--- src/rtl/demux1to8_deser_pkg.sv ---
// Shared constants and types for the 1-to-8 serial-to-parallel demultiplexer.
package demux1to8_deser_pkg;

  localparam int N_SLOTS = 8;
  localparam int SLOT_W  = 3;

  typedef logic [SLOT_W-1:0] slot_t;

  localparam slot_t FIRST_SLOT = 3'd0;
  localparam slot_t LAST_SLOT  = 3'd7;

  // Slot index that follows idx; 7 wraps to 0 through the natural 3-bit overflow.
  function automatic slot_t next_slot(input slot_t idx);
    return idx + 3'd1;
  endfunction

endpackage

--- src/rtl/demux1to8_deser_dec3to8.sv ---
// 3-to-8 one-hot decoder with enable: turns the active slot index into the
// shadow-register write enables (the structural mirror of the 8-to-1 mux select).
module dec3to8
  import demux1to8_deser_pkg::*;
(
  input  slot_t              i_idx,
  input  logic               i_en,
  output logic [N_SLOTS-1:0] o_onehot
);

  // Exactly one enable high when i_en is set, none otherwise.
  always_comb begin
    o_onehot = '0;
    if (i_en) begin
      o_onehot[i_idx] = 1'b1;
    end
  end

endmodule

--- src/rtl/demux1to8_deser.sv ---
// Serial-to-parallel 1-to-8 TDM demultiplexer. Each valid bit lands in the slot
// named by an internal counter; the eighth bit completes a frame that is published
// through a valid/ready output register, with a sticky overflow for dropped frames.
module demux1to8_deser
  import demux1to8_deser_pkg::*;
(
  input  logic               clk,
  input  logic               rst_n,
  input  logic               in_bit,
  input  logic               in_valid,
  input  logic               sync,
  input  logic               out_ready,
  input  logic               ovf_clr,
  output logic [N_SLOTS-1:0] out_data,
  output logic               out_valid,
  output slot_t              slot_idx,
  output logic               overflow
);

  slot_t              r_slot;
  logic [N_SLOTS-1:0] r_shadow;
  logic [N_SLOTS-1:0] r_out_data;
  logic               r_out_valid;
  logic               r_overflow;

  slot_t              w_wr_idx;
  logic [N_SLOTS-1:0] w_we;
  logic [N_SLOTS-1:0] w_word;
  logic               w_complete;
  logic               w_accept;
  logic               w_load;
  logic               w_drop;
  logic               w_consume;

  // A sync cycle always targets slot 0 regardless of where the counter was.
  assign w_wr_idx = sync ? FIRST_SLOT : r_slot;

  dec3to8 u_dec (
    .i_idx    (w_wr_idx),
    .i_en     (in_valid),
    .o_onehot (w_we)
  );

  // The last bit bypasses the shadow so the word is ready on the same edge.
  assign w_word     = {in_bit, r_shadow[N_SLOTS-2:0]};
  assign w_complete = in_valid && !sync && (r_slot == LAST_SLOT);
  assign w_accept   = !r_out_valid || out_ready;
  assign w_load     = w_complete && w_accept;
  assign w_drop     = w_complete && !w_accept;
  assign w_consume  = r_out_valid && out_ready;

  // Slot counter: advance on each valid bit, restart on sync.
  always_ff @(posedge clk or negedge rst_n) begin
    if (!rst_n) begin
      r_slot <= FIRST_SLOT;
    end else if (in_valid) begin
      r_slot <= next_slot(w_wr_idx);
    end else if (sync) begin
      r_slot <= FIRST_SLOT;
    end
  end

  // Shadow register: write the arriving bit into its one-hot selected slot.
  always_ff @(posedge clk or negedge rst_n) begin
    if (!rst_n) begin
      r_shadow <= '0;
    end else begin
      for (int k = 0; k < N_SLOTS; k++) begin
        if (w_we[k]) begin
          r_shadow[k] <= in_bit;
        end
      end
    end
  end

  // Output register: a completed frame loads (winning over a consume), else a consume empties it.
  always_ff @(posedge clk or negedge rst_n) begin
    if (!rst_n) begin
      r_out_data  <= '0;
      r_out_valid <= 1'b0;
    end else if (w_load) begin
      r_out_data  <= w_word;
      r_out_valid <= 1'b1;
    end else if (w_consume) begin
      r_out_valid <= 1'b0;
    end
  end

  // Sticky overflow: a dropped frame sets it and outranks a same-cycle clear.
  always_ff @(posedge clk or negedge rst_n) begin
    if (!rst_n) begin
      r_overflow <= 1'b0;
    end else if (w_drop) begin
      r_overflow <= 1'b1;
    end else if (ovf_clr) begin
      r_overflow <= 1'b0;
    end
  end

  assign out_data  = r_out_data;
  assign out_valid = r_out_valid;
  assign slot_idx  = r_slot;
  assign overflow  = r_overflow;

endmodule
--- config.mk ---
export PLATFORM = asap7
export DESIGN_NAME = demux1to8_deser
export DESIGN_NICKNAME = d
export VERILOG_FILES = /design/src/rtl/demux1to8_deser_pkg.sv /design/src/rtl/demux1to8_deser_dec3to8.sv /design/src/rtl/demux1to8_deser.sv
export SDC_FILE = /design/constraint.sdc
export NUM_CORES = 1
export LEC_CHECK = 0
export CORE_ASPECT_RATIO = 1.4
export CORE_MARGIN = 1
export CORE_UTILIZATION = 63
export CORNER = WC
export CTS_BUF_LIST = BUFx8_ASAP7_75t_R
export CTS_CLUSTER_DIAMETER = 25
export DETAILED_ROUTE_END_ITERATION = 7
export DONT_BUFFER_PORTS = 1
export PLACE_DENSITY = 0.86
export SYNTH_ARGS = -nofsm -noshare
export SYNTH_HDL_FRONTEND = slang
export SYNTH_HIERARCHICAL = 1
export SYNTH_MINIMUM_KEEP_SIZE = 0
export SYNTH_SLANG_ARGS = --single-unit
export TNS_END_PERCENT = 100
--- constraint.sdc ---
# times in ps, capacitances in fF
create_clock -name clk -period 386 [get_ports clk]
set_input_delay 115.8 -clock clk [delete_from_list [all_inputs] [get_ports clk]]
set_output_delay 115.8 -clock clk [all_outputs]
set_load 5 [all_outputs]
# Word-level counts from Yosys, hierarchy flattened

Cells that the tools add are included.

Add/subtract/negate cells: 1
Order comparisons: 2
Eq/ne operators: 1
Multiplexer cells: 9
Reduce and logical (&&, ||, !) cells: 12

Operators by type and width:

| cell                                                               | count |
|---|---|
| two-way mux 7 bit                                                  | 1 |
| logical AND 1 bit                                                  | 6 |
| two-way mux 3 bit                                                  | 2 |
| two-way mux 1 bit                                                  | 5 |
| < comparator 3 x 4 -> 1 bit (second input constant)                | 1 |
| nonzero test 2 bit                                                 | 2 |
| adder 3 x 1 -> 3 bit (second input constant)                       | 1 |
| demux 1 bit (select 3 bit)                                         | 1 |
| equality test 3 bit (second input constant)                        | 1 |
| greater-or-equal comparator 3 x 1 -> 1 bit (second input constant) | 1 |
| logical NOT 1 bit                                                  | 3 |
| logical OR 1 bit                                                   | 1 |

Bits in registers: 20
Input port bits: 7
Output and inout port bits: 13

# Logic depth before layout (Yosys ltp)

Gate-level depths: netlist of run 1.

Word-level depth: 6
Depth in mapped cells: 6
Mapped depth without buffers: 5

# By module

Netlist of run 1, hierarchy kept.

Modules (own cells, without submodules):

| module          | times used | cells each | area each (µm²) |
|---|---|---|---|
| demux1to8_deser | 1          | 82         | 13.180 |
| dec3to8         | 1          | 12         | 1.181 |

# Least setup slack after synthesis of run 1

No wires, ideal clock.

Path type: in2reg
Start: input port sync
End: register r_out_data[0], in the netlist out_data[0]
Library setup time: 37.7 ps
Arrival time: 329.8 ps
Data required time: 348.3 ps
Path slack: 18.5 ps
Stages: 5
Cell sequence: BUFx6f OR5x1 BUFx6f OA21x2 AOI21x1

Cells in the longest elaborated chain, start to end: 4

RTL lines:

| what                           | line                  | source |
|---|---|---|
| start, declared                | demux1to8_deser.sv:11 | `input logic sync,` |
| logical NOT 1 bit              | demux1to8_deser.sv:46 | `assign w_complete = in_valid && !sync && (r_slot == LAST_SLOT);` |
| logical AND 1 bit (2 in a row) | demux1to8_deser.sv:46 |  |
| logical AND 1 bit              | demux1to8_deser.sv:48 | `assign w_load = w_complete && w_accept;` |
| end signal, assigned           | demux1to8_deser.sv:82 | `r_out_data <= w_word;` |
| end, declared                  | demux1to8_deser.sv:22 | `logic [N_SLOTS-1:0] r_out_data;` |

Every way passes these cells.
A chain may end at the register's enable or synchronous reset.

# Worst setup path in the final report of run 1

Start: register r_slot[1], in the netlist slot_idx[1]
End: output port slot_idx[1]

RTL lines:

| what                   | line                  | source |
|---|---|---|
| start, declared        | demux1to8_deser.sv:20 | `slot_t r_slot;` |
| start signal, assigned | demux1to8_deser.sv:57 | `r_slot <= next_slot(w_wr_idx);` |
| end, declared          | demux1to8_deser.sv:16 | `output slot_t slot_idx,` |

No word-level cell between the ends.

==> results.md, run 1 <==
- Gate Count Post-Synth: 93
- Post-layout util: 79.5%
- Post-Syn Area per Cell: 0.153 um^2
- GP Congestion: 0.536
- WP buf/inv: 3
- DRT Pass-1 Iters: 4
- Clk buf depth: 2
- Antenna Violating Nets Remaining: 0
- Final Slew Violations: 0
- Setup Skew: 2.05 ps
- Worst r2r path cells: 3
- CP cell instances: BUFx2 -> INVx1 -> BUFx3
- CTS H-tree depth: 1
- M3 WL: 120 um
- Area of the multi-input gates: 5.48 um^2
- Routed WL per cell: 1.45 um
- Reg area: 7.58 um^2
- Initial DRC count: 11
- Clock latency on the worst-skew pair: 62 ps
- CP Launch Type: register
- Die X-Extent: 6.02 um
- Die Ht: 7.63 um
- Fmax: 2.69 GHz
- IO Count: 20
- Remaining Overflow, GRT: 0
- Crit share post-route: 96.3%
- Post-DP HPWL: 168 um
- Drt total wl: 230 um
- IO buf count: 0
- Final Hold Fails: 0
- Hold WS: 19.3 ps
- Mapped cell area: 14.2 um^2
- R2R Setup Slk: 40 ps
- Maximum VDD drop: 2.90 mV
- Peak per-stage delay on the critical path: 93 ps
- Kind of critical path: reg2out
- Post-DP Area: 16.4 um^2
- Sequential Power Share: 49.8%
- CTS tree: done
- CP max FO: 3
- FP Rows: 20
- Clk pwr share: 30.5%
- Status: finished clean
- Die area: 45.9 um^2
- Core area: 21.3 um^2
- Combinational share of power: 19.7%
- Sw Ratio: 28.2%
- Leakage: 160 nW
- WL M2: 74 um
- Wire length on M4: 25 um
- Fillcell total: 101
- Endpoints failing setup: 0
- Crit path required time: 270 ps
- DR vias: 885
- Reg-to-reg endpoint: overflow
- Delay-heaviest family, CP: buffers and inverters
- Psw: 0.0319 mW
- Drt drc: 0
- Crit path DAT: 256 ps
- Crit Reg-Reg Startpoint: slot_idx[0]
- CP Capture Type: output pin
- Worst slew pin tran: 127 ps
- Setup Buffers After CTS: 0
- First-pass GRT wire length: 379 um
- Hold-fix buffers at CTS: 0
- Post-layout net count: 128
- RSZ-0062 raised after global routing: no
- Largest net degree at the start of global routing: 21
- Initial core utilization: 66.9%
- Ratio of cells with drive above 1 in the final layout: 26.9%
- PostCTS Resize Cnt: 0
- Setup_tns: 0 ps
- Design Power: 0.113 mW
- Vias per cell: 5.57
- Clock root buffer: BUFx8
- Max stage delay cell, worst path: DFFASRHQNx1
- Area Overhead vs Synth: 18.8%
- Relative slew slack: 60.4%
- Minimum clock period: 372 ps
- Clock sink total: 20
- Finished layout cell area: 16.9 um^2
- Pwr Density: 6690 nW/um^2
- Total Routing Usage GR: 6.72%
- P_int: 0.0813 mW
- Clock slew at reported path FFs: 21 ps
- Cts bufs inserted: 3
- Vias in the first global route: 842
- Max cap viols: 0
- Hold Path Class: in2async
- Antenna diode count: 0
- Synth warnings: 33
-- per-layer routing --
layer	vias to the layer above	global-route usage (%)	share of wire, %
M3	55	13.9	52
M6	0	0	0
M5	0	3.35	3.9
M1	333	-	-
M2	485	13.1	32
M7	-	0	0
M4	12	2.55	11
-- area by class of cell --
| type | count | share of cell area (%) |
|---|---|---|
| Sequential cell | 20 | 44.8 |
| Tap cell | 40 | 6.89 |
| Tie cell | 20 | 5.17 |
| Multi-Input combinational cell | 52 | 32.4 |
| Clock buffer | 3 | 3.10 |
| Timing Repair Buffer | 6 | 2.67 |
| Inverter | 18 | 5.00 |
-- flip-flops by register name, summed over array words and instances, names as in the netlist --
| signal | flops |
|---|---|
| slot_idx | 3 |
| r_shadow | 7 |
| out_valid | 1 |
| overflow | 1 |
| out_data | 8 |
-- worst max path at each step --
stage | start | end | slack [ps] | cells past startpoint
2_1_floorplan | sync | out_data[0] | 18 | 5
3_3_place_gp | in_valid | overflow | 22 | 4
3_5_place_dp | in_valid | overflow | 18 | 4
4_1_cts | slot_idx[1] | slot_idx[1] | 7 | 3
5_1_grt | slot_idx[1] | slot_idx[1] | 4 | 3
6_report | slot_idx[1] | slot_idx[1] | 14 | 3
-- through the flow --
| stage | std cells | setup WS, ps |
|---|---|---|
| finish | 159 | 14.2 |
| global placement | 156 | 22.2 |
| detailed placement | 156 | 17.5 |
| CTS | 159 | 7.31 |
| global route | 159 | 3.90 |
| floorplan | 112 | 18.5 |
-- worst register-to-register path: stages (launching register included) --
cell and delay [ps]:
DFFASRHQNx1 114, OR5x1 121, BUFx2 59, OAI22x1 22
-- layout by cell type (no fill, tap or decap), drive strengths merged --
cell type and instances:
OR5 1, AOI21 7, XNOR2 2, BUF 9
OR3 1, AO21 7, NAND2 1, DFFASRHQN 20
AND3 3, OAI22 1, NOR3 1, NOR2 14
INV 18, OA21 9, AND4 5, TIEHI 20
-- power by group through the flow --
stage	combinational (mW)	sequential (mW)	clock, mW
after global routing	0.0233	0.0568	0.0363
after CTS	0.0222	0.0564	0.0347
after global placement	0.0216	0.0570	0
final	0.0223	0.0565	0.0345
after floorplan	0.0203	0.0564	0
after detailed placement	0.0220	0.0570	0
Power figures use the tool's default switching activity.
==> run 2, diff against run 1 <==
PLACE_DENSITY = 0.81   (was 0.86)
==> run 2 against run 1 <==
Core utilization decreased by 0.41 points. Setup slack worse by 5.1 ps. Hold slack better by 0.24 ps. Clock-buffer cell count unchanged. Non-clock buffer count is 1 lower. Combinational power about the same. Total power fell by 0.47%. Cell area down 0.52%. Clock power barely moved. Clock skew grew 0.11 ps. Largest cell class unchanged. Die area is the same. Register-to-register slack better by 3 ps.
==> results.md, run 2 (synthesis gave the netlist of run 1 again) <==
- CTS tree: done
- Drt total wl: 213 um
- Clk buf depth: 2
- Setup_tns: 0 ps
- PostCTS Resize Cnt: 0
- Clock sink total: 20
- Largest net degree at the start of global routing: 21
- Clock latency on the worst-skew pair: 62 ps
- DRT Pass-1 Iters: 2
- Fmax: 2.65 GHz
- Cts bufs inserted: 3
- Post-layout net count: 127
- Routed WL per cell: 1.35 um
- Initial DRC count: 24
- DR vias: 846
- Setup Skew: 2.16 ps
- Leakage: 157 nW
- Remaining Overflow, GRT: 0
- M3 WL: 108 um
- Antenna diode count: 0
- Crit path DAT: 261 ps
- Crit share post-route: 97.7%
- Antenna Violating Nets Remaining: 0
- Max FFs per register: 8
- Minimum clock period: 377 ps
- IO buf count: 0
- Finished layout cell area: 16.8 um^2
- Hold WS: 19.5 ps
- Die Ht: 7.63 um
- CP max FO: 3
- CP Capture Type: output pin
- Vias in the first global route: 868
- Final Hold Fails: 0
- GP Congestion: 0.536
- Total Routing Usage GR: 6.39%
- Setup Buffers After CTS: 0
- Final Slew Violations: 0
- Maximum VDD drop: 2.98 mV
- Core area: 21.3 um^2
- Die X-Extent: 6.02 um
- Clock root buffer: BUFx8
- Endpoints failing setup: 0
- FP Rows: 20
- Worst r2r path cells: 4
- Wire length on M4: 21 um
- Pwr Density: 6700 nW/um^2
- Die area: 45.9 um^2
- Post-DP Area: 16.3 um^2
- CP Launch Type: register
- Crit path required time: 270 ps
- Kind of critical path: reg2out
- Post-DP HPWL: 169 um
- RSZ-0062 raised after global routing: no
- Max cap viols: 0
- Vias per cell: 5.35
- Ratio of cells with drive above 1 in the final layout: 26.3%
- Status: finished clean
- Pre-CTS setup slack: 17.1 ps
- CTS H-tree depth: 1
- Hold-fix buffers at CTS: 0
- Area Overhead vs Synth: 18.2%
- Most frequent cells in the layout: DFFASRHQNx1 (20), TIEHIx1 (20), INVx1 (15)
- First-pass GRT wire length: 369 um
- Clock slew at reported path FFs: 21 ps
- Relative slew slack: 60.6%
- WL M2: 72 um
- Worst slew pin tran: 126 ps
- Post-layout util: 79.1%
- IO Count: 20
- Final worst slack: 9.04 ps
- Initial core utilization: 66.9%
- Drt drc: 0
- Hold Path Class: in2async
run 2: cell count changes in the layout (fill, tap and decap cells not counted), sizes merged:
cell / before / now
BUF: 9 / 8
run 2: path summary, 6_finish.rpt:
kind                        startpoint     endpoint  slack [ps]
max                        slot_idx[1]  slot_idx[1]           9
min                              rst_n  r_shadow[5]          20
max reg2reg                slot_idx[0]  out_data[6]          43
min reg2reg                   overflow     overflow          83
max in group asynchronous        rst_n  out_data[0]         351
min in group clk               ovf_clr     overflow          38
run 2: layer usage:
| layer | vias to the layer above | global-route usage [%] | part of all wire (%) |
|---|---|---|---|
| M7 | - | 0 | 0 |
| M6 | 0 | 0 | 0 |
| M5 | 0 | 3.54 | 5.2 |
| M4 | 13 | 2.84 | 9.9 |
| M3 | 41 | 12.8 | 51 |
| M2 | 461 | 12.4 | 34 |
| M1 | 331 | - | - |
run 2: cell type report:
cell class | instances | area (um^2)
Clock buffer | 3 | 0.525
Timing Repair Buffer | 5 | 0.365
Multi-Input combinational cell | 52 | 5.48
Sequential cell | 20 | 7.58
Fill cell | 113 | 4.45
Tie cell | 20 | 0.875
Inverter | 18 | 0.846
Tap cell | 40 | 1.17
run 2: worst max-delay path, stage by stage, from the launching register on:
cell and delay (ps):
DFFASRHQNx1 92, BUFx2 43, INVx1 19, BUFx2 44
run 2: power breakdown:
part	internal (mW)	switching, mW	total (mW)
clock	0.0207	0.0137	0.0344
combinational	0.0103	0.0118	0.0221
sequential	0.0502	0.00603	0.0563
total	0.0812	0.0315	0.113
run 2: stage by stage:
stage | power (mW) | instances
final | 0.113 | 158
after global routing | 0.116 | 158
after CTS | 0.113 | 158
after detailed placement | 0.0791 | 155
after global placement | 0.0785 | 155
after floorplan | 0.0767 | 112
==> run 3, diff against run 2 <==
clock period = 420 ps   (was 386 ps; I/O delays follow)
==> run 3 against run 2 <==
Via count grew 2.6%. Clock-buffer cell count is the same. Critical path depth shrank 1. Core utilization shrank 0.34 points.
==> results.md, run 3 (synthesis gave the netlist of run 1 again) <==
- GP Congestion: 0.521
- Drt drc: 0
- Sequential Power Share: 50.2%
- Drt total wl: 208 um
- Fillcell total: 111
- Hold-fix buffers at CTS: 0
- Largest net degree at the start of global routing: 21
- Most frequent cells in the layout: DFFASRHQNx1 (20), TIEHIx1 (20), INVx1 (15)
- Die area: 45.9 um^2
- M3 WL: 106 um
- CP Launch Type: register
- RSZ-0062 raised after global routing: no
- Routed WL per cell: 1.32 um
- CP cell instances: INVx1 -> BUFx2
- IO Count: 20
- Setup_tns: 0 ps
- FP Rows: 20
- Endpoints failing setup: 0
- Wire length on M4: 22 um
- Clk pwr share: 30.6%
- CTS tree: done
- P_int: 0.0744 mW
- Crit share post-route: 89.6%
- Area Overhead vs Synth: 17.7%
- Clock latency on the worst-skew pair: 62 ps
- Worst slew pin tran: 130 ps
- Max stage delay cell, worst path: DFFASRHQNx1
- First-pass GRT wire length: 355 um
- Ratio of cells with drive above 1 in the final layout: 25.6%
- Initial core utilization: 66.9%
- CP Capture Type: output pin
- Crit path DAT: 250 ps
- Layout Cells excl Fill: 157
- Antenna Violating Nets Remaining: 0
- Clk buf depth: 2
- Sw Ratio: 27.9%
- IO buf count: 0
- Inst Count DP: 154
- WL M2: 68 um
- Setup Buffers After CTS: 0
- Design Power: 0.103 mW
- Minimum clock period: 376 ps
- Vias per cell: 5.53
- Setup Skew: 1.96 ps
- WP buf/inv: 2
- Max cap viols: 0
- Crit path required time: 294 ps
- Die Ht: 7.63 um
- Max FFs per register: 8
- Relative slew slack: 59.4%
- Hold Path Class: in2async
- Peak per-stage delay on the critical path: 111 ps
- Final Slew Violations: 0
- Core area: 21.3 um^2
- Cts bufs inserted: 3
- Clock slew at reported path FFs: 21 ps
- Pwr Density: 6160 nW/um^2
- DRT Pass-1 Iters: 2
- Top Metal Used: M5
- Post-DP HPWL: 168 um
- Vias in the first global route: 823
- Combinational share of power: 19.2%
- Maximum VDD drop: 2.77 mV
- Post-layout net count: 126
- Status: finished clean
- Die X-Extent: 6.02 um
- CP max FO: 4
- DR vias: 868
- Total Routing Usage GR: 6.21%
- Antenna diode count: 0
- Delay-heaviest family, CP: flip-flops
- Clock sink total: 20
- PostCTS Resize Cnt: 0
- Leakage: 156 nW
- Area of the multi-input gates: 5.48 um^2
- Fmax: 2.66 GHz
- Clock root buffer: BUFx8
- Remaining Overflow, GRT: 0
- Reg area: 7.58 um^2
- Final Hold Fails: 0
- Psw: 0.0288 mW
- Initial DRC count: 13
- Kind of critical path: reg2out
- CTS H-tree depth: 1
[run 3: changes by cell type in the layout (fill, tap and decap cells not counted), sizes merged]
| cell | previous run | this run |
|---|---|---|
| BUF | 8 | 7 |
[run 3: power groups by stage]
stage	clock network (mW)	registers [mW]	logic [mW]
after detailed placement	0	0.0526	0.0198
after global routing	0.0335	0.0523	0.0207
after global placement	0	0.0525	0.0194
final	0.0316	0.0519	0.0198
after CTS	0.0318	0.0519	0.0199
after floorplan	0	0.0518	0.0187
[run 3: area by class of cell]
cell class                      count  area share, %
Sequential cell                    20           45.2
Multi-Input combinational cell     52           32.7
Tap cell                           40           6.96
Tie cell                           20           5.22
Inverter                           18           5.04
Clock buffer                        3           3.13
Timing Repair Buffer                4           1.74
[run 3: routing by layer]
layer / vias to the layer above / track usage [%]
M7: - / 0
M6: 0 / 0
M5: 0 / 2.98
M4: 11 / 3.12
M3: 45 / 13.2
M2: 483 / 11.2
M1: 329 / -
[run 3: stage by stage]
step / setup WS, ps / cell area [um^2] / hold WS [ps] / util [%]
after floorplan: 42.3 / 15.1 / 78.8 / -
after global placement: 45.1 / 16.2 / 82.3 / 76.3
after detailed placement: 40.2 / 16.2 / 84.6 / 76.3
after CTS: 43.4 / 16.8 / 29.3 / 78.8
after global routing: 35.8 / 16.8 / 27.4 / 78.8
final: 43.5 / 16.8 / 29.4 / 78.8
[run 3: final timing paths]
check	start	cells past startpoint	to	slack, ps
max in group asynchronous	rst_n	0	out_data[4]	374
worst max-delay path	slot_idx[0]	2	slot_idx[0]	44
worst max register to register	slot_idx[1]	4	out_data[6]	69
worst min register to register	overflow	1	overflow	84
worst min-delay path	rst_n	0	out_data[1]	29
min in group clk	ovf_clr	1	overflow	48
